[src/rtl/simon_pkg.sv]
// Shared types, width helpers and default timing for the Simon game controller.
package simon_pkg;

  typedef enum logic [2:0] {
    ST_IDLE,
    ST_EXTEND,
    ST_PLAY_ON,
    ST_PLAY_OFF,
    ST_WAIT_IN,
    ST_WAIT_REL,
    ST_LOSE,
    ST_WIN
  } state_t;

  localparam int unsigned DEF_N_BTN          = 4;
  localparam int unsigned DEF_MAX_LEN        = 32;
  localparam int unsigned DEF_TONE_CYCLES    = 37_500_000;
  localparam int unsigned DEF_GAP_CYCLES     = 12_500_000;
  localparam int unsigned DEF_TIMEOUT_CYCLES = 250_000_000;
  localparam int unsigned DEF_END_CYCLES     = 100_000_000;

  function automatic int unsigned cw_of(input int unsigned n);
    return (n < 2) ? 1 : $clog2(n);
  endfunction

  function automatic int unsigned lw_of(input int unsigned m);
    return $clog2(m + 1);
  endfunction

  function automatic int unsigned max_of(input int unsigned a, input int unsigned b);
    return (a > b) ? a : b;
  endfunction

  function automatic int unsigned tw_of(input int unsigned a, input int unsigned b,
                                        input int unsigned c, input int unsigned d);
    return cw_of(max_of(max_of(a, b), max_of(c, d)));
  endfunction

endpackage

[src/rtl/simon_seq_mem.sv]
// Colour sequence store: one synchronous write port, one asynchronous read port.
module simon_seq_mem
  import simon_pkg::*;
#(
  parameter int unsigned DEPTH = DEF_MAX_LEN,
  parameter int unsigned WIDTH = 2
) (
  input  logic                       clk,
  input  logic                       i_we,
  input  logic [cw_of(DEPTH)-1:0]    i_waddr,
  input  logic [WIDTH-1:0]           i_wdata,
  input  logic [cw_of(DEPTH)-1:0]    i_raddr,
  output logic [WIDTH-1:0]           o_rdata
);

  logic [WIDTH-1:0] r_mem [DEPTH];

  always_ff @(posedge clk) begin
    if (i_we) r_mem[i_waddr] <= i_wdata;
  end

  assign o_rdata = r_mem[i_raddr];

endmodule

[src/rtl/simon_game_ctrl.sv]
// Simon round sequencer: extends, replays and checks a stored colour sequence.
module simon_game_ctrl
  import simon_pkg::*;
#(
  parameter int unsigned N_BTN          = DEF_N_BTN,
  parameter int unsigned MAX_LEN        = DEF_MAX_LEN,
  parameter int unsigned TONE_CYCLES    = DEF_TONE_CYCLES,
  parameter int unsigned GAP_CYCLES     = DEF_GAP_CYCLES,
  parameter int unsigned TIMEOUT_CYCLES = DEF_TIMEOUT_CYCLES,
  parameter int unsigned END_CYCLES     = DEF_END_CYCLES
) (
  input  logic                        clk,
  input  logic                        reset,
  input  logic                        start,
  input  logic                        speedup,
  input  logic [N_BTN-1:0]            btn_held,
  input  logic [cw_of(N_BTN)-1:0]     rand_val,
  output logic                        rand_step,
  output logic [cw_of(N_BTN)-1:0]     color,
  output logic                        color_en,
  output logic                        lose_tone,
  output logic                        win_flag,
  output logic [lw_of(MAX_LEN)-1:0]   score,
  output logic                        busy
);

  localparam int unsigned CW = cw_of(N_BTN);
  localparam int unsigned LW = lw_of(MAX_LEN);
  localparam int unsigned AW = cw_of(MAX_LEN);
  localparam int unsigned TW = tw_of(TONE_CYCLES, GAP_CYCLES, TIMEOUT_CYCLES, END_CYCLES);

  localparam logic [TW-1:0] GAP_LAST     = TW'(GAP_CYCLES - 1);
  localparam logic [TW-1:0] TIMEOUT_LAST = TW'(TIMEOUT_CYCLES - 1);
  localparam logic [TW-1:0] END_LAST     = TW'(END_CYCLES - 1);
  localparam logic [LW-1:0] MAX_LEN_L    = LW'(MAX_LEN);

  state_t          r_state, w_nxt_state;
  logic [TW-1:0]   r_timer, w_tone_last;
  logic [LW-1:0]   r_score, r_len, r_idx;
  logic [LW-1:0]   w_nxt_score, w_nxt_len, w_nxt_idx, w_idx_inc;
  logic [CW-1:0]   r_pressed, w_nxt_pressed, w_btn_code, w_rdata, w_play_color;
  logic [1:0]      r_shift, w_sel_shift;
  logic [AW-1:0]   w_raddr;
  logic [N_BTN-1:0] w_press_mask;
  logic            w_more, w_one, w_none, w_extra, w_we;
  logic            r_rand_step, r_color_en, r_lose_tone, r_win_flag, r_busy;
  logic [CW-1:0]   r_color;

  assign w_idx_inc    = r_idx + 1'b1;
  assign w_more       = (w_idx_inc < r_len);
  assign w_one        = $onehot(btn_held);
  assign w_none       = (btn_held == '0);
  assign w_press_mask = N_BTN'(1) << r_pressed;
  assign w_extra      = |(btn_held & ~w_press_mask);
  assign w_tone_last  = TW'((TONE_CYCLES >> r_shift) - 1);
  assign w_we         = (r_state == ST_EXTEND);

  always_comb begin
    w_btn_code = '0;
    for (int unsigned i = 0; i < N_BTN; i++)
      if (btn_held[i]) w_btn_code = CW'(i);
  end

  always_comb begin
    w_sel_shift = 2'd0;
    if (speedup) begin
      if (32'(r_score) >= 32'd16)     w_sel_shift = 2'd2;
      else if (32'(r_score) >= 32'd8) w_sel_shift = 2'd1;
    end
  end

  // Read address tracks the entry the outputs need on the next edge.
  always_comb begin
    w_raddr = AW'(r_idx);
    if (r_state == ST_EXTEND)                  w_raddr = '0;
    else if (r_state == ST_PLAY_OFF && w_more) w_raddr = AW'(w_idx_inc);
  end

  simon_seq_mem #(
    .DEPTH (MAX_LEN),
    .WIDTH (CW)
  ) u_seq_mem (
    .clk     (clk),
    .i_we    (w_we),
    .i_waddr (AW'(r_len)),
    .i_wdata (rand_val),
    .i_raddr (w_raddr),
    .o_rdata (w_rdata)
  );

  // First round: seq[0] is written on the same edge it is first shown.
  assign w_play_color = (r_state == ST_EXTEND && r_len == '0) ? rand_val : w_rdata;

  always_comb begin
    w_nxt_state   = r_state;
    w_nxt_score   = r_score;
    w_nxt_len     = r_len;
    w_nxt_idx     = r_idx;
    w_nxt_pressed = r_pressed;
    case (r_state)
      ST_IDLE: if (start) begin
        w_nxt_score = '0;
        w_nxt_len   = '0;
        w_nxt_idx   = '0;
        w_nxt_state = ST_EXTEND;
      end
      ST_EXTEND: begin
        w_nxt_len   = r_len + 1'b1;
        w_nxt_idx   = '0;
        w_nxt_state = ST_PLAY_ON;
      end
      ST_PLAY_ON: if (r_timer == w_tone_last) w_nxt_state = ST_PLAY_OFF;
      ST_PLAY_OFF: if (r_timer == GAP_LAST) begin
        if (w_more) begin
          w_nxt_idx   = w_idx_inc;
          w_nxt_state = ST_PLAY_ON;
        end else begin
          w_nxt_idx   = '0;
          w_nxt_state = ST_WAIT_IN;
        end
      end
      ST_WAIT_IN: begin
        if (w_one) begin
          w_nxt_pressed = w_btn_code;
          w_nxt_state   = ST_WAIT_REL;
        end else if (!w_none || r_timer == TIMEOUT_LAST) begin
          w_nxt_state = ST_LOSE;
        end
      end
      ST_WAIT_REL: begin
        if (w_extra) w_nxt_state = ST_LOSE;
        else if (w_none) begin
          if (r_pressed != w_rdata) w_nxt_state = ST_LOSE;
          else if (w_more) begin
            w_nxt_idx   = w_idx_inc;
            w_nxt_state = ST_WAIT_IN;
          end else begin
            w_nxt_score = r_score + 1'b1;
            w_nxt_state = (w_nxt_score == MAX_LEN_L) ? ST_WIN : ST_EXTEND;
          end
        end
      end
      ST_LOSE: if (r_timer == END_LAST) w_nxt_state = ST_IDLE;
      ST_WIN:  if (r_timer == END_LAST) w_nxt_state = ST_IDLE;
      default: w_nxt_state = ST_IDLE;
    endcase
  end

  always_ff @(posedge clk or posedge reset) begin
    if (reset) begin
      r_state     <= ST_IDLE;
      r_timer     <= '0;
      r_score     <= '0;
      r_len       <= '0;
      r_idx       <= '0;
      r_pressed   <= '0;
      r_shift     <= '0;
      r_rand_step <= 1'b0;
      r_color     <= '0;
      r_color_en  <= 1'b0;
      r_lose_tone <= 1'b0;
      r_win_flag  <= 1'b0;
      r_busy      <= 1'b0;
    end else begin
      r_state   <= w_nxt_state;
      r_timer   <= (w_nxt_state != r_state) ? '0 : r_timer + 1'b1;
      r_score   <= w_nxt_score;
      r_len     <= w_nxt_len;
      r_idx     <= w_nxt_idx;
      r_pressed <= w_nxt_pressed;
      if (w_nxt_state == ST_PLAY_ON && r_state != ST_PLAY_ON) r_shift <= w_sel_shift;
      r_rand_step <= (w_nxt_state == ST_EXTEND);
      r_color_en  <= (w_nxt_state == ST_PLAY_ON) || (w_nxt_state == ST_WAIT_REL);
      r_color     <= (w_nxt_state == ST_PLAY_ON)  ? w_play_color :
                     (w_nxt_state == ST_WAIT_REL) ? w_nxt_pressed : '0;
      r_lose_tone <= (w_nxt_state == ST_LOSE);
      r_win_flag  <= (w_nxt_state == ST_WIN);
      r_busy      <= (w_nxt_state != ST_IDLE);
    end
  end

  assign rand_step = r_rand_step;
  assign color     = r_color;
  assign color_en  = r_color_en;
  assign lose_tone = r_lose_tone;
  assign win_flag  = r_win_flag;
  assign score     = r_score;
  assign busy      = r_busy;

endmodule

[config.mk]
export PLATFORM = asap7
export DESIGN_NAME = simon_game_ctrl
export DESIGN_NICKNAME = d
export VERILOG_FILES = /design/src/rtl/simon_pkg.sv /design/src/rtl/simon_seq_mem.sv /design/src/rtl/simon_game_ctrl.sv
export SDC_FILE = /design/constraint.sdc
export NUM_CORES = 1
export LEC_CHECK = 0
export BUFFER_PORTS_ARGS = -buffer_cell BUFx2_ASAP7_75t_R
export CAP_MARGIN = 40
export CORE_ASPECT_RATIO = 0.5
export CORE_MARGIN = 0.5
export CORE_UTILIZATION = 45
export CORNER = TC
export CTS_CLUSTER_DIAMETER = 5
export DETAILED_ROUTE_END_ITERATION = 16
export PLACE_DENSITY = 0.74
export SYNTH_ARGS = -nofsm -noshare
export SYNTH_HDL_FRONTEND = slang
export SYNTH_SLANG_ARGS = --single-unit
[constraint.sdc]
# times in ps, capacitances in fF
create_clock -name clk -period 930 [get_ports clk]
set_clock_uncertainty 15 [all_clocks]
set_input_delay 139.5 -clock clk [delete_from_list [all_inputs] [get_ports clk]]
set_output_delay 139.5 -clock clk [all_outputs]
set_load 2 [all_outputs]
* Word level (Yosys, flattened, before mapping)
Memory sizes are Yosys's and may differ from the RTL's.
Index checks and enable logic that the tools add are counted.
** Operators by class
- $lt $le $gt $ge :: 3
- Reductions and logical operators :: 18
- Bitwise logic cells :: 2
- Eq/ne operators :: 28
- Add/sub/neg operators :: 8
- Muxes and demuxes :: 43
- Shifts and indexed selects :: 2
** Operator list (number)
- $mux W6 :: 11
- $mux W3 :: 12
- $add A28 B1 Y28 const B :: 1
- $eq A28 B24 Y1 const B :: 1
- $eq A28 B27 Y1 const B :: 1
- $eq A28 B28 Y1 :: 1
- $eq A28 B28 Y1 const B :: 1
- $mux W28 :: 1
- $shr A26 B2 Y28 const A :: 1
- $sub A28 B1 Y28 const B :: 1
- $pmux W6 S2 :: 2
- $pmux W6 S4 :: 1
- $eq A3 B3 Y1 const B :: 7
- $pmux W3 S7 :: 1
- $add A6 B1 Y6 const B :: 3
- $mux W2 :: 9
- $ne A2 B2 Y1 const B :: 6
- $mux W5 :: 2
- $eq A3 B1 Y1 const B :: 3
- $eq A3 B2 Y1 const B :: 3
- $reduce_and A7 Y1 :: 1
- $eq A6 B6 Y1 const B :: 1
- $ge A6 B4 Y1 const B :: 1
- $ge A6 B5 Y1 const B :: 1
- 24 further kinds :: 32
** Word-level totals
- Memory bits (writable) :: 64
- Bits in registers :: 60
- Logic and storage cells :: 118
- Output and inout bits :: 13
- Input port bits :: 10
- Memories :: 1
** Memories
- u_seq_mem.r_mem :: words 32, bits a word 2, read ports 1, clocked after memory_dff 0, wr ports 1, line simon_seq_mem.sv:16 : logic [WIDTH-1:0] r_mem [DEPTH];

* Depth between registers and ports, before layout
Gate-level depths: netlist of run 1.
An unclocked memory read counts as a cell.
- Depth after elaboration :: 14
- Mapped depth :: 23
- Gate-level depth less buffers :: 17

* Modules after synthesis
Synthesis of run 1 repeated with hierarchy kept, for this count alone.
** Unflattened totals
- Cells, all modules :: 869
- Area, all modules :: 108.781 µm²
** Modules (own cells, without submodules)
- simon_game_ctrl :: sequential area each 22.745 µm², cells an instance 477, instances 1, area an instance 61.221 µm²
- simon_seq_mem :: sequential area each 18.662 µm², cells an instance 392, instances 1, area an instance 47.560 µm²

* Least setup slack after synthesis of run 1
Ideal clock, no wire load.
- Path type :: register to register
- From :: register r_idx[1]
- To :: register r_timer[23]
- Path buffers :: 6
- Required time :: 896.1 ps
- Path slack :: 175.3 ps
- Library setup time :: 18.9 ps
- Period minus slack after synthesis :: 754.7 ps
- Cell stages (with the launch flop) :: 24
- Data arrival time :: 720.7 ps
- Cells stage by stage :: DFFASRHQNx1 BUFx4f OR4x1 XOR2x2 OAI22x1 AO21x1 BUFx2 OA21x2 BUFx3 BUFx3 OA31x2 OR5x1 OA211x2 OA33x2 AO21x2 AND2x4 AND2x4 AO32x2 INVx5 OR2x2 AND4x1 BUFx6f BUFx12f AND3x4
** On the way
- Longest elaborated chain between the ends :: 13
- Elaborated cells on any way between the ends :: 16
- Classes of those cells :: 1 x add/sub; 1 x order compare; 2 x eq/ne; 10 x mux; 1 x reduce/logical; 1 x memory
** Ends and longest elaborated chain
- start: declaration :: line simon_game_ctrl.sv:39 : logic [LW-1:0] r_score, r_len, r_idx;
- start signal: assignment :: line simon_game_ctrl.sv:169 : r_idx <= w_nxt_idx;
- $add A6 B1 Y6 :: line simon_game_ctrl.sv:49 : assign w_idx_inc = r_idx + 1'b1;
- $lt A6 B6 Y1 :: line simon_game_ctrl.sv:50 : assign w_more = (w_idx_inc < r_len);
- $logic_and A1 B1 Y1 :: line simon_game_ctrl.sv:76 : else if (r_state == ST_PLAY_OFF && w_more) w_raddr = AW'(w_idx_inc);
- $mux W5 :: line simon_game_ctrl.sv:76
- $mux W5 :: line simon_game_ctrl.sv:75 : if (r_state == ST_EXTEND) w_raddr = '0;
- $mem_v2 Z32 W2
- $ne A2 B2 Y1 :: line simon_game_ctrl.sv:133 : if (r_pressed != w_rdata) w_nxt_state = ST_LOSE;
- $mux W3 :: line simon_game_ctrl.sv:133
- $mux W3 :: line simon_game_ctrl.sv:132 : else if (w_none) begin
- $mux W3 :: line simon_game_ctrl.sv:131 : if (w_extra) w_nxt_state = ST_LOSE;
- $pmux W3 S7 (*) :: line simon_game_ctrl.sv:100 : case (r_state)
- named net w_nxt_state[2] :: line simon_game_ctrl.sv:37 : state_t r_state, w_nxt_state;
- $ne A3 B3 Y1 (*) :: line simon_game_ctrl.sv:166 : r_timer <= (w_nxt_state != r_state) ? '0 : r_timer + 1'b1;
- $mux W28 (*) :: line simon_game_ctrl.sv:166
- end signal: assignment :: line simon_game_ctrl.sv:166
- end: declaration :: line simon_game_ctrl.sv:38 : logic [TW-1:0] r_timer, w_tone_last;
The timed path passes the listed nets; every way through them passes the cells marked *.
A chain may end at the register's enable or synchronous reset.

* Final worst setup path of run 1
- From :: register r_idx[0]
- To :: register r_timer[13]
The elaborated chain is that of the path after synthesis.

==> impl_metrics.prom, run 1 <==
# TYPE chip_impl_metric gauge
chip_impl_info{name="run_status",value="complete, no violations"} 1
chip_impl_info{name="area_contributors_post_synth",value="DFFASRHQNx1 20%, DFFHQNx1 16%, NOR2x1 6.8%, AO21x1 6.5%, NAND2x1 4.1%"} 1
chip_impl_metric{name="power.clock.fraction",unit=""} 0.641
chip_impl_metric{name="avgSynthCellArea",unit="µm²"} 0.132
chip_impl_metric{name="worst_ir_drop_on_vdd",unit="mV"} 1.56
chip_impl_metric{name="number_of_input_and_output_port_buffers_inserted",unit=""} 22
chip_impl_metric{name="synth_cells",unit=""} 881
chip_impl_metric{name="worst-path-buf-inv",unit=""} 2
chip_impl_metric{name="overflow",unit=""} 0
chip_impl_metric{name="drt_first_iter_violations",unit=""} 248
chip_impl_metric{name="pin_count",unit=""} 23
chip_impl_metric{name="yosys.cell_types.count",unit=""} 51
chip_impl_metric{name="insertion_delay",unit="ps"} 81
chip_impl_metric{name="seqCellArea",unit="µm²"} 41.4
chip_impl_metric{name="synth_largest_type_area_fraction",unit=""} 0.195
chip_impl_info{name="library_cell_with_the_highest_instance_count_after_synthesis",value="NOR2x1"} 1
chip_impl_metric{name="setup.reg_to_reg.worst_slack",unit="ps"} 63
chip_impl_info{name="critPathTopFamily",value="simple AND/OR/NAND/NOR gates"} 1
chip_impl_metric{name="via_count_of_the_first_global_routing_pass",unit=""} 7544
chip_impl_info{name="rsz0062_at_grt",value="false"} 1
chip_impl_metric{name="route.antenna.remaining_nets",unit=""} 0
chip_impl_info{name="type_of_the_setup_path_with_the_least_slack",value="flip-flop to flip-flop"} 1
chip_impl_metric{name="grt_use_total",unit=""} 0.101
chip_impl_metric{name="first_pass_iters",unit=""} 4
chip_impl_metric{name="timing.final.hold_violations",unit=""} 0
chip_impl_metric{name="detailroute.via_count",unit=""} 8451
chip_impl_metric{name="floorplan.die.height",unit="µm"} 12.4
chip_impl_metric{name="multi_input_comb_area",unit="µm²"} 67.4
chip_impl_info{name="synthFlopType",value="DFFHQNx1"} 1
chip_impl_metric{name="p_int",unit="µW"} 306
chip_impl_info{name="timing.critical_path.to_type",value="flip-flop"} 1
chip_impl_metric{name="timing.critical_path.fanout_max",unit=""} 28
chip_impl_metric{name="routabilityCongestion",unit=""} 0.584
chip_impl_info{name="timing.critical_path.slowest_stage_cell",value="DFFASRHQNx1"} 1
chip_impl_metric{name="fillers",unit=""} 1181
chip_impl_metric{name="final_min_period_over_clock_period",unit=""} 0.932
chip_impl_metric{name="power-per-cell-area",unit="nW/µm²"} 3060
chip_impl_metric{name="comb_power_share",unit=""} 0.024
chip_impl_metric{name="wl_per_cell",unit="µm"} 2.27
chip_impl_metric{name="final.min_clock_period",unit="ps"} 867
chip_impl_metric{name="clkSinkCount",unit=""} 124
chip_impl_metric{name="placed_cells",unit=""} 1001
chip_impl_metric{name="grt_max_degree",unit=""} 61
chip_impl_metric{name="post_cts_resized",unit=""} 0
chip_impl_metric{name="fp.dieArea",unit="µm²"} 294
chip_impl_metric{name="routed_via_density",unit=""} 8.17
chip_impl_metric{name="netlist_area",unit="µm²"} 116
chip_impl_metric{name="worst-endpoint-arrival",unit="ps"} 908
chip_impl_metric{name="tns",unit="ps"} 0
chip_impl_info{name="synth.cells.most_frequent",value="90 x NOR2x1, 86 x AO21x1, 64 x DFFHQNx1, 64 x INVx1, 60 x DFFASRHQNx1"} 1
chip_impl_metric{name="max_slew_margin",unit=""} 0.475
chip_impl_metric{name="numCtsBuffers",unit=""} 17
chip_impl_metric{name="core-area",unit="µm²"} 251
chip_impl_metric{name="yosys_warnings",unit=""} 1
chip_impl_metric{name="cts.repair_timing.setup_buffer_count",unit=""} 0
chip_impl_metric{name="detail_route.drc_violations",unit=""} 0
chip_impl_metric{name="power.leakage",unit="nW"} 124
chip_impl_info{name="clock_tree_from_tritoncts",value="built"} 1
chip_impl_metric{name="finish.cell_count_without_fillers",unit=""} 1034
chip_impl_metric{name="max_clock_freq",unit="MHz"} 1150
chip_impl_metric{name="seq_power_share",unit=""} 0.335
chip_impl_metric{name="clock_path_buffers",unit=""} 2
chip_impl_info{name="hold_class",value="flip-flop to flip-flop"} 1
chip_impl_metric{name="p_switching",unit="µW"} 84.7
chip_impl_metric{name="grt_first_pass_wirelength",unit="mm"} 3.78
chip_impl_metric{name="worstMarginPinSlew",unit="ps"} 168
chip_impl_metric{name="setup_viol",unit=""} 0
chip_impl_metric{name="drive_above_1_share",unit=""} 0.253
chip_impl_metric{name="fin_nets",unit=""} 949
chip_impl_metric{name="initial_utilization",unit=""} 0.464
chip_impl_info{name="library_cell_used_as_clock_root_buffer",value="BUFx8"} 1
chip_impl_metric{name="ys_seq_area_frac",unit=""} 0.356
chip_impl_metric{name="clkSlewWorstSetupHoldPaths",unit="ps"} 12
chip_impl_info{name="worstPathCellList",value="OR3x1, XOR2x2, AOI211x1, OR3x1, AND4x1, OR5x1, OA211x2, OA33x2, AO21x1, AND2x4, AND2x4, AO32x2, INVx5, OR2x2, AND4x1, BUFx3, AND3x4"} 1
chip_impl_metric{name="max_cap_violations",unit=""} 0
chip_impl_metric{name="site_row_count",unit=""} 41
chip_impl_metric{name="place_hpwl",unit="mm"} 1.69
chip_impl_metric{name="routed_wirelength",unit="mm"} 2.35
chip_impl_metric{name="cts_htree_levels",unit=""} 4
chip_impl_metric{name="report.final.slew_viol_count",unit=""} 0
chip_impl_metric{name="diodes",unit=""} 0
chip_impl_metric{name="switching_share",unit=""} 0.217
chip_impl_metric{name="share_of_async_settable_or_async_resettable_flops_after_synthesis",unit=""} 0.484
chip_impl_metric{name="die_width",unit="µm"} 23.7
chip_impl_metric{name="synthToLayoutAreaGrowth",unit="%"} 9.62
chip_impl_info{name="yosys.area.top_type",value="DFFASRHQNx1"} 1
chip_impl_metric{name="worst_ep_required_time",unit="ps"} 971
chip_impl_info{name="start_kind",value="flip-flop"} 1
chip_impl_metric{name="synth.ff_latch_count",unit=""} 124
chip_impl_metric{name="critical_path.max_stage_delay",unit="ps"} 101
chip_impl_metric{name="post_cts_hold_buffer_count",unit=""} 0
[cell families after synthesis]
kind of cell | Yosys count | share of synthesized area
fa+ha+maj | 1 | 0.00113
simple gates | 403 | 0.342
xor+xnor | 13 | 0.0179
other cells | 1 | 0.000376
compound gates | 219 | 0.218
buf+inv | 120 | 0.0652
flops | 124 | 0.356
[placed cells by master, fill, tap and decap left out, types with 4 or more instances in the layout]
cell type and n:
NOR2x1 90, AO21x1 86, DFFHQNx1 64, INVx1 63, DFFASRHQNx1 60, TIEHIx1 60, NAND2x1 55, OR3x1 48
AND3x1 43, AND4x1 40, OA21x2 28, OA211x2 26, OR5x1 25, AND2x2 25, BUFx2 24, OR2x2 23
OR4x1 20, OAI21x1 19, BUFx16f 17, OA31x2 16, AND3x4 15, BUFx3 11, AOI21x1 10, AND2x4 8
XOR2x2 7, XNOR2x2 6, OA33x2 5, AO32x1 5, AO22x1 5, INVx3 5, NAND3x1 4
[area by class of cell]
class                           instances  area share
Timing Repair Buffer                   34      0.0226
Tap cell                               82      0.0187
Sequential cell                       124       0.324
Clock inverter                          6     0.00366
Tie cell                               60      0.0206
Multi-Input combinational cell        636       0.528
Inverter                               66      0.0233
Clock buffer                           26      0.0587
[metrics by stage]
stage                     hold slack (ps)  power, mW  instance area, µm²  utilization  setup slack [ps]
after floorplan                      35.6      0.141                 119            -               175
after global placement               38.5      0.143                 119        0.475              90.2
after detailed placement             37.3      0.143                 119        0.475              82.8
after CTS                            38.7      0.392                 127        0.507              76.3
after global routing                 40.4      0.399                 128        0.508              46.6
final                                38.4      0.391                 128        0.508              63.3
[metal layers]
metal / track usage / wire, µm
M7: 0 / 0
M6: 0 / 0
M5: 0.0245 / 43
M4: 0.0230 / 203
M3: 0.210 / 1210
M2: 0.235 / 898
[path summary, 6_finish.rpt]
| kind | start | cells past startpoint | endpoint |
|---|---|---|---|
| setup / recovery | r_idx[0] | 17 | r_timer[13] |
| setup reg to reg | r_idx[0] | 17 | r_timer[13] |
| max in group asynchronous | reset | 4 | score[1] |
| hold reg to reg | u_seq_mem.r_mem[0][1] | 1 | u_seq_mem.r_mem[0][1] |
| hold / removal | u_seq_mem.r_mem[0][1] | 1 | u_seq_mem.r_mem[0][1] |
| min in group asynchronous | reset | 3 | r_len[3] |
[power by group through the flow]
stage	registers, mW	logic (mW)	clock network [mW]
CTS	0.131	0.00877	0.252
global placement	0.134	0.00867	0
finish	0.131	0.00927	0.251
detailed placement	0.134	0.00877	0
global route	0.131	0.00989	0.258
floorplan	0.134	0.00729	0
[registers in the layout, indices dropped and copies added, names as in the netlist, 2 cells and up]
name             flops
color                2
r_state              3
score                6
r_pressed            2
u_seq_mem.r_mem     64
r_timer             28
r_len                6
r_shift              2
r_idx                6
Power figures use the tool's default switching activity.
==> run 2, diff against run 1 <==
Settings changed: ABC_AREA set to 1, PLACE_DENSITY 0.74 to unset, PLACE_DENSITY_LB_ADDON set to 0.12.
==> run 2 against run 1 <==
Effect of this change: via count up 4.5%; synthesized area up 14%; worst hold slack better by 14 ps; sequential share of layout area down 3.6 points; die area up 13%; combinational power rose to 13 times the previous value; design area up 13%; maximum frequency up 0.23%; sequential cell count unchanged; power up 40%.
==> impl_metrics.prom, run 2 <==
# TYPE chip_impl_metric gauge
chip_impl_metric{name="yosys_warnings",unit=""} 1
chip_impl_metric{name="grt_use_total",unit=""} 0.0980
chip_impl_metric{name="synth_largest_type_area_fraction",unit=""} 0.172
chip_impl_metric{name="final.min_clock_period",unit="ps"} 865
chip_impl_metric{name="worstMarginPinSlew",unit="ps"} 183
chip_impl_metric{name="grt_first_pass_wirelength",unit="mm"} 4.12
chip_impl_metric{name="detail_route.drc_violations",unit=""} 0
chip_impl_metric{name="synth.ff_latch_count",unit=""} 124
chip_impl_info{name="timing.critical_path.to_type",value="flip-flop"} 1
chip_impl_metric{name="via_count_of_the_first_global_routing_pass",unit=""} 8079
chip_impl_metric{name="cts_htree_levels",unit=""} 4
chip_impl_info{name="run_status",value="complete, no violations"} 1
chip_impl_metric{name="clkSinkCount",unit=""} 124
chip_impl_metric{name="max_slew_margin",unit=""} 0.428
chip_impl_info{name="hold_class",value="flip-flop to flip-flop"} 1
chip_impl_metric{name="max_cap_violations",unit=""} 0
chip_impl_metric{name="yosys.cell_types.count",unit=""} 39
chip_impl_metric{name="synthToLayoutAreaGrowth",unit="%"} 8.54
chip_impl_metric{name="cts.repair_timing.setup_buffer_count",unit=""} 0
chip_impl_info{name="type_of_the_setup_path_with_the_least_slack",value="flip-flop to flip-flop"} 1
chip_impl_metric{name="place_hpwl",unit="mm"} 1.88
chip_impl_metric{name="worst_hold_path.num_cells",unit=""} 2
chip_impl_metric{name="grt_use_m2",unit=""} 0.240
chip_impl_info{name="regToRegStartpoint",value="r_idx[0]"} 1
chip_impl_metric{name="core-area",unit="µm²"} 287
chip_impl_metric{name="numCtsBuffers",unit=""} 17
chip_impl_metric{name="worst_reg_to_reg_cells",unit=""} 26
chip_impl_metric{name="wl_per_cell",unit="µm"} 2.09
chip_impl_metric{name="routed_wirelength",unit="mm"} 2.58
chip_impl_metric{name="synth_cells",unit=""} 1064
chip_impl_metric{name="worst-endpoint-arrival",unit="ps"} 918
chip_impl_info{name="rsz0062_at_grt",value="false"} 1
chip_impl_metric{name="routed_via_density",unit=""} 7.14
chip_impl_info{name="start_point_of_the_critical_path",value="r_idx[0]"} 1
chip_impl_metric{name="initial_utilization",unit=""} 0.461
chip_impl_metric{name="tns",unit="ps"} 0
chip_impl_metric{name="route.antenna.remaining_nets",unit=""} 0
chip_impl_metric{name="fin_nets",unit=""} 1146
chip_impl_metric{name="clock_path_buffers",unit=""} 2
chip_impl_metric{name="fp.dieArea",unit="µm²"} 332
chip_impl_metric{name="grt.m3_usage",unit=""} 0.193
chip_impl_metric{name="critical_path.max_stage_delay",unit="ps"} 102
chip_impl_metric{name="clkSlewWorstSetupHoldPaths",unit="ps"} 12
chip_impl_info{name="largest_registers",value="u_seq_mem.r_mem (64), r_timer (28)"} 1
chip_impl_info{name="library_cell_used_as_clock_root_buffer",value="BUFx8"} 1
chip_impl_info{name="synthFlopType",value="DFFHQNx1"} 1
chip_impl_info{name="largest-register",value="u_seq_mem.r_mem"} 1
chip_impl_metric{name="netlist_area",unit="µm²"} 132
chip_impl_info{name="r2r_end",value="r_timer[23]"} 1
chip_impl_info{name="grt_busiest_layer",value="M2"} 1
chip_impl_metric{name="power-per-cell-area",unit="nW/µm²"} 3820
chip_impl_metric{name="grt_util_m4",unit=""} 0.0234
chip_impl_metric{name="power.leakage",unit="nW"} 122
chip_impl_info{name="yosys.area.top_type",value="DFFASRHQNx1"} 1
chip_impl_metric{name="post_cts_hold_buffer_count",unit=""} 0
chip_impl_info{name="synth.cells.most_frequent",value="172 x INVx1, 145 x NOR2x1, 130 x NAND2x1, 87 x OAI21x1, 85 x AO21x1"} 1
chip_impl_info{name="start_kind",value="flip-flop"} 1
chip_impl_metric{name="pin_count",unit=""} 23
chip_impl_metric{name="site_row_count",unit=""} 44
chip_impl_info{name="timing.hold.worst.start",value="u_seq_mem.r_mem[12][0]"} 1
chip_impl_metric{name="worst_ir_drop_on_vdd",unit="mV"} 1.47
chip_impl_metric{name="share_of_async_settable_or_async_resettable_flops_after_synthesis",unit=""} 0.484
chip_impl_info{name="area_contributors_post_synth",value="DFFASRHQNx1 17%, DFFHQNx1 14%, NOR2x1 9.6%, NAND2x1 8.6%, OAI21x1 7.7%"} 1
chip_impl_metric{name="setup.reg_to_reg.worst_slack",unit="ps"} 65
chip_impl_metric{name="drt_first_iter_violations",unit=""} 160
chip_impl_metric{name="report.final.slew_viol_count",unit=""} 0
chip_impl_info{name="layout.cells.most_common",value="INVx1"} 1
chip_impl_metric{name="dpl_ws",unit="ps"} 87.7
chip_impl_metric{name="grt_max_degree",unit=""} 49
chip_impl_info{name="library_cell_with_the_highest_instance_count_after_synthesis",value="INVx1"} 1
chip_impl_metric{name="ys_seq_area_frac",unit=""} 0.313
chip_impl_metric{name="routabilityCongestion",unit=""} 0.554
chip_impl_metric{name="max_clock_freq",unit="MHz"} 1160
chip_impl_metric{name="post_cts_resized",unit=""} 0
chip_impl_info{name="most_frequent_cells_in_the_layout",value="172 x INVx1, 145 x NOR2x1, 130 x NAND2x1"} 1
chip_impl_metric{name="diodes",unit=""} 0
chip_impl_metric{name="die_width",unit="µm"} 25.3
chip_impl_metric{name="final_worst_setup_slack",unit="ps"} 65.3
chip_impl_metric{name="detailroute.via_count",unit=""} 8835
chip_impl_metric{name="overflow",unit=""} 0
chip_impl_metric{name="final_min_period_over_clock_period",unit=""} 0.930
chip_impl_metric{name="timing.critical_path.fanout_max",unit=""} 33
chip_impl_metric{name="largest_register_ffs",unit=""} 64
chip_impl_metric{name="avgSynthCellArea",unit="µm²"} 0.124
chip_impl_metric{name="timing.final.hold_violations",unit=""} 0
chip_impl_info{name="cp_common_cell",value="AOI21x1"} 1
chip_impl_metric{name="number_of_input_and_output_port_buffers_inserted",unit=""} 22
chip_impl_metric{name="setup_viol",unit=""} 0
chip_impl_metric{name="first_pass_iters",unit=""} 3
chip_impl_info{name="worst_hold_path.endpoint",value="u_seq_mem.r_mem[12][0]"} 1
chip_impl_info{name="clock_tree_from_tritoncts",value="built"} 1
chip_impl_metric{name="floorplan.die.height",unit="µm"} 13.1
chip_impl_metric{name="worst_ep_required_time",unit="ps"} 984
chip_impl_metric{name="insertion_delay",unit="ps"} 81
chip_impl_metric{name="drive_above_1_share",unit=""} 0.158
chip_impl_info{name="timing.critical_path.slowest_stage_cell",value="DFFASRHQNx1"} 1
-- run 2: layout make-up --
type	count	area [µm²]
clock inverter	3	0.190
tie	60	2.62
multi-input combinational	724	78.6
clock buffer	29	7.39
sequential	124	41.4
inverter	175	7.71
timing repair buffer	34	3.24
fill	1535	144
tap	88	2.57
-- run 2: worst max-delay path by stage --
stage	end	slack, ps	cells past startpoint
floorplan	r_timer[10]	248	27
global placement	r_timer[0]	94	25
detailed placement	r_timer[0]	88	26
CTS	r_timer[0]	83	26
global route	r_timer[27]	35	26
finish	r_timer[23]	65	26
-- run 2: report_power, final --
group          switching (mW)  internal (mW)  total [mW]
registers              0.0213          0.169       0.190
clock network          0.0763          0.165       0.242
logic                  0.0547         0.0631       0.118
total                   0.152          0.397       0.549
-- run 2: kinds of logic after synthesis --
group                      Yosys count  share of synthesized area
adders and majority gates            1                   0.000991
and+or+nand+nor                    416                      0.328
DFF                                124                      0.313
xor gates and xnor gates            40                     0.0486
other                                1                   0.000330
AOI/OAI and AO/OA                  267                      0.217
buffers and inverters              215                     0.0934
-- run 2: per-layer routing --
| metal | routed length, µm | share of wire | vias to the layer above |
|---|---|---|---|
| M2 | 1130 | 0.44 | 4997 |
| M3 | 1270 | 0.49 | 311 |
| M4 | 135 | 0.052 | 45 |
| M5 | 39 | 0.015 | 0 |
| M1 | - | - | 3482 |
| M7 | 0 | 0 | - |
| M6 | 0 | 0 | 0 |
-- run 2: per-stage QoR --
step / hold WS [ps] / util / std cells / instance area (µm²) / power, mW
after floorplan: 50.5 / - / 1123 / 135 / 0.298
after global placement: 52.2 / 0.472 / 1203 / 136 / 0.309
after detailed placement: 52.1 / 0.474 / 1205 / 136 / 0.311
after CTS: 52.7 / 0.500 / 1237 / 144 / 0.552
after global routing: 54.3 / 0.500 / 1237 / 144 / 0.565
final: 52.3 / 0.500 / 1237 / 144 / 0.549
-- run 2: critical path: cells and delay by family, from the launching register on --
family	cells	cell delay (ps)
buffers and inverters	3	121
xor gates and xnor gates	1	38
DFF	1	102
AOI/OAI and AO/OA	9	218
and+or+nand+nor	13	314
==> run 3, diff against run 2 <==
Settings changed: CTS_BUF_LIST set to BUFx2_ASAP7_75t_R.
==> run 3 against run 2 <==
Effect of this change: critical path depth is the same; sequential cell count is the same; core utilization shrank 1.9 points; maximum frequency shrank 1.3%; design area shrank 3.7%; via count shrank 0.66%; clock power shrank 64%; power shrank 29%; global-route usage is essentially flat; die area is the same; combinational power is essentially flat.
==> impl_metrics.prom, run 3 (synthesized netlist as in run 2, its figures left out) <==
# TYPE chip_impl_metric gauge
chip_impl_metric{name="grt_max_degree",unit=""} 49
chip_impl_metric{name="cts.repair_timing.setup_buffer_count",unit=""} 0
chip_impl_metric{name="power.leakage",unit="nW"} 113
chip_impl_metric{name="worst_hold_path.num_cells",unit=""} 2
chip_impl_metric{name="routabilityCongestion",unit=""} 0.554
chip_impl_metric{name="clkSlewWorstSetupHoldPaths",unit="ps"} 37
chip_impl_metric{name="switching_share",unit=""} 0.351
chip_impl_metric{name="worst-endpoint-arrival",unit="ps"} 938
chip_impl_metric{name="number_of_input_and_output_port_buffers_inserted",unit=""} 22
chip_impl_info{name="hold_class",value="flip-flop to flip-flop"} 1
chip_impl_metric{name="insertion_delay",unit="ps"} 89
chip_impl_metric{name="routed_wirelength",unit="mm"} 2.57
chip_impl_info{name="rsz0062_at_grt",value="false"} 1
chip_impl_metric{name="setup_viol",unit=""} 0
chip_impl_metric{name="timing.critical_path.fanout_max",unit=""} 33
chip_impl_metric{name="report.final.slew_viol_count",unit=""} 0
chip_impl_metric{name="grt_use_total",unit=""} 0.0980
chip_impl_metric{name="tns",unit="ps"} 0
chip_impl_metric{name="overflow",unit=""} 0
chip_impl_metric{name="floorplan.die.height",unit="µm"} 13.1
chip_impl_metric{name="diodes",unit=""} 0
chip_impl_metric{name="pin_count",unit=""} 23
chip_impl_info{name="run_status",value="complete, no violations"} 1
chip_impl_metric{name="finish.cell_count_without_fillers",unit=""} 1237
chip_impl_info{name="largest_registers",value="u_seq_mem.r_mem (64), r_timer (28)"} 1
chip_impl_metric{name="worst_reg_to_reg_cells",unit=""} 26
chip_impl_metric{name="placed_cells",unit=""} 1205
chip_impl_metric{name="drt_first_iter_violations",unit=""} 167
chip_impl_metric{name="p_switching",unit="µW"} 138
chip_impl_info{name="library_cell_used_as_clock_root_buffer",value="BUFx2"} 1
chip_impl_metric{name="numCtsBuffers",unit=""} 17
chip_impl_metric{name="fp.dieArea",unit="µm²"} 332
chip_impl_metric{name="clock_path_buffers",unit=""} 2
chip_impl_metric{name="max_slew_margin",unit=""} 0.422
chip_impl_metric{name="seq_power_share",unit=""} 0.478
chip_impl_metric{name="clkSinkCount",unit=""} 124
chip_impl_metric{name="routed_via_density",unit=""} 7.10
chip_impl_metric{name="setup.reg_to_reg.worst_slack",unit="ps"} 54
chip_impl_info{name="worst_hold_path.endpoint",value="u_seq_mem.r_mem[12][0]"} 1
chip_impl_metric{name="route.antenna.remaining_nets",unit=""} 0
chip_impl_metric{name="dpl_ws",unit="ps"} 87.7
chip_impl_info{name="most_frequent_cells_in_the_layout",value="172 x INVx1, 145 x NOR2x1, 130 x NAND2x1"} 1
chip_impl_metric{name="placed_area",unit="µm²"} 136
chip_impl_metric{name="worstMarginPinSlew",unit="ps"} 185
chip_impl_metric{name="post_cts_hold_buffer_count",unit=""} 0
chip_impl_metric{name="core-area",unit="µm²"} 287
chip_impl_metric{name="site_row_count",unit=""} 44
chip_impl_metric{name="via_count_of_the_first_global_routing_pass",unit=""} 8090
chip_impl_metric{name="place_hpwl",unit="mm"} 1.88
chip_impl_info{name="layout.cells.most_common",value="INVx1"} 1
chip_impl_info{name="r2r_end",value="r_timer[23]"} 1
chip_impl_metric{name="final_worst_setup_slack",unit="ps"} 54.1
chip_impl_metric{name="cts_htree_levels",unit=""} 4
chip_impl_metric{name="timing.final.hold_violations",unit=""} 0
chip_impl_metric{name="detailroute.via_count",unit=""} 8777
chip_impl_metric{name="synthToLayoutAreaGrowth",unit="%"} 4.50
chip_impl_metric{name="worst_ir_drop_on_vdd",unit="mV"} 0.989
chip_impl_metric{name="wl_per_cell",unit="µm"} 2.08
chip_impl_metric{name="grt_first_pass_wirelength",unit="mm"} 4.11
chip_impl_metric{name="power.clock.fraction",unit=""} 0.222
chip_impl_metric{name="max_clock_freq",unit="MHz"} 1140
chip_impl_metric{name="p_int",unit="µW"} 254
chip_impl_info{name="regToRegStartpoint",value="r_idx[0]"} 1
chip_impl_info{name="start_kind",value="flip-flop"} 1
chip_impl_info{name="timing.hold.worst.start",value="u_seq_mem.r_mem[12][0]"} 1
chip_impl_metric{name="die_width",unit="µm"} 25.3
chip_impl_info{name="clock_tree_from_tritoncts",value="built"} 1
chip_impl_metric{name="initial_utilization",unit=""} 0.461
chip_impl_metric{name="final.min_clock_period",unit="ps"} 876
chip_impl_metric{name="detail_route.drc_violations",unit=""} 0
chip_impl_metric{name="worst_ep_required_time",unit="ps"} 992
chip_impl_metric{name="final_min_period_over_clock_period",unit=""} 0.942
chip_impl_metric{name="post_cts_resized",unit=""} 0
chip_impl_metric{name="fin_nets",unit=""} 1146
chip_impl_metric{name="power-per-cell-area",unit="nW/µm²"} 2840
chip_impl_metric{name="drive_above_1_share",unit=""} 0.158
chip_impl_info{name="timing.critical_path.to_type",value="flip-flop"} 1
chip_impl_metric{name="first_pass_iters",unit=""} 3
chip_impl_metric{name="largest_register_ffs",unit=""} 64
chip_impl_metric{name="final_area",unit="µm²"} 138
chip_impl_info{name="largest-register",value="u_seq_mem.r_mem"} 1
chip_impl_metric{name="comb_power_share",unit=""} 0.300
chip_impl_metric{name="max_cap_violations",unit=""} 0
chip_impl_info{name="type_of_the_setup_path_with_the_least_slack",value="flip-flop to flip-flop"} 1
## run 3: cell count changes in the layout (fill, tap and decap cells not counted), sizes merged
cell	delta
BUF	-9
INV	+9
## run 3: worst max path at each step
stage / from / endpoint / slack (ps) / depth (start not counted)
floorplan: r_idx[3] / r_timer[10] / 248 / 27
global placement: r_idx[0] / r_timer[0] / 94 / 25
detailed placement: r_idx[0] / r_timer[0] / 88 / 26
CTS: r_idx[0] / r_timer[3] / 74 / 26
global route: r_idx[0] / r_timer[23] / 26 / 26
finish: r_idx[0] / r_timer[23] / 54 / 26
## run 3: per-stage QoR
step / power [mW] / utilization / hold slack, ps
6_report: 0.392 / 0.482 / 51.1
5_1_grt: 0.407 / 0.482 / 44.5
4_1_cts: 0.394 / 0.482 / 51.2
3_5_place_dp: 0.311 / 0.474 / 52.1
3_3_place_gp: 0.309 / 0.472 / 52.2
2_1_floorplan: 0.298 / - / 50.5
## run 3: worst max-delay path, stage by stage (launching register included)
cell and delay (ps):
DFFASRHQNx1 109, NOR2x2 39, NAND3x1 28, NOR2x2 28, NAND2x2 21, NAND2x1 14
AOI21x1 15, OAI21x1 18, AOI21x1 55, INVx1 35, NAND2x1 26, NAND2x2 13
BUFx6f 33, AOI21x1 35, AND2x2 29, OAI21x1 10, AOI21x1 18, OAI21x1 25
NAND3x1 24, NAND2x1 18, NAND2x1 23, AOI21x1 18, AOI21x1 24, NOR2x2 22
XOR2x2 38, BUFx6f 52, NOR3x2 30
## run 3: layout make-up
type	count	area, µm²
Sequential cell	124	41.4
Inverter	175	7.71
Multi-Input combinational cell	724	78.6
Timing Repair Buffer	34	3.24
Clock inverter	12	0.773
Tie cell	60	2.62
Tap cell	88	2.57
Clock buffer	20	1.46
Fill cell	1554	149
## run 3: layer usage
layer	part of all wire	routed length (µm)	track usage
M2	0.44	1120	0.239
M3	0.50	1280	0.194
M4	0.054	138	0.0254
M5	0.013	34	0.0182
M6	0	0	0
M7	0	0	0
## run 3: power by group through the flow
stage                     logic [mW]  registers [mW]  clock network [mW]
final                          0.118           0.188              0.0871
after global routing           0.123           0.189              0.0946
after CTS                      0.118           0.188              0.0885
after detailed placement       0.118           0.193                   0
after global placement         0.116           0.193                   0
after floorplan                0.109           0.189                   0
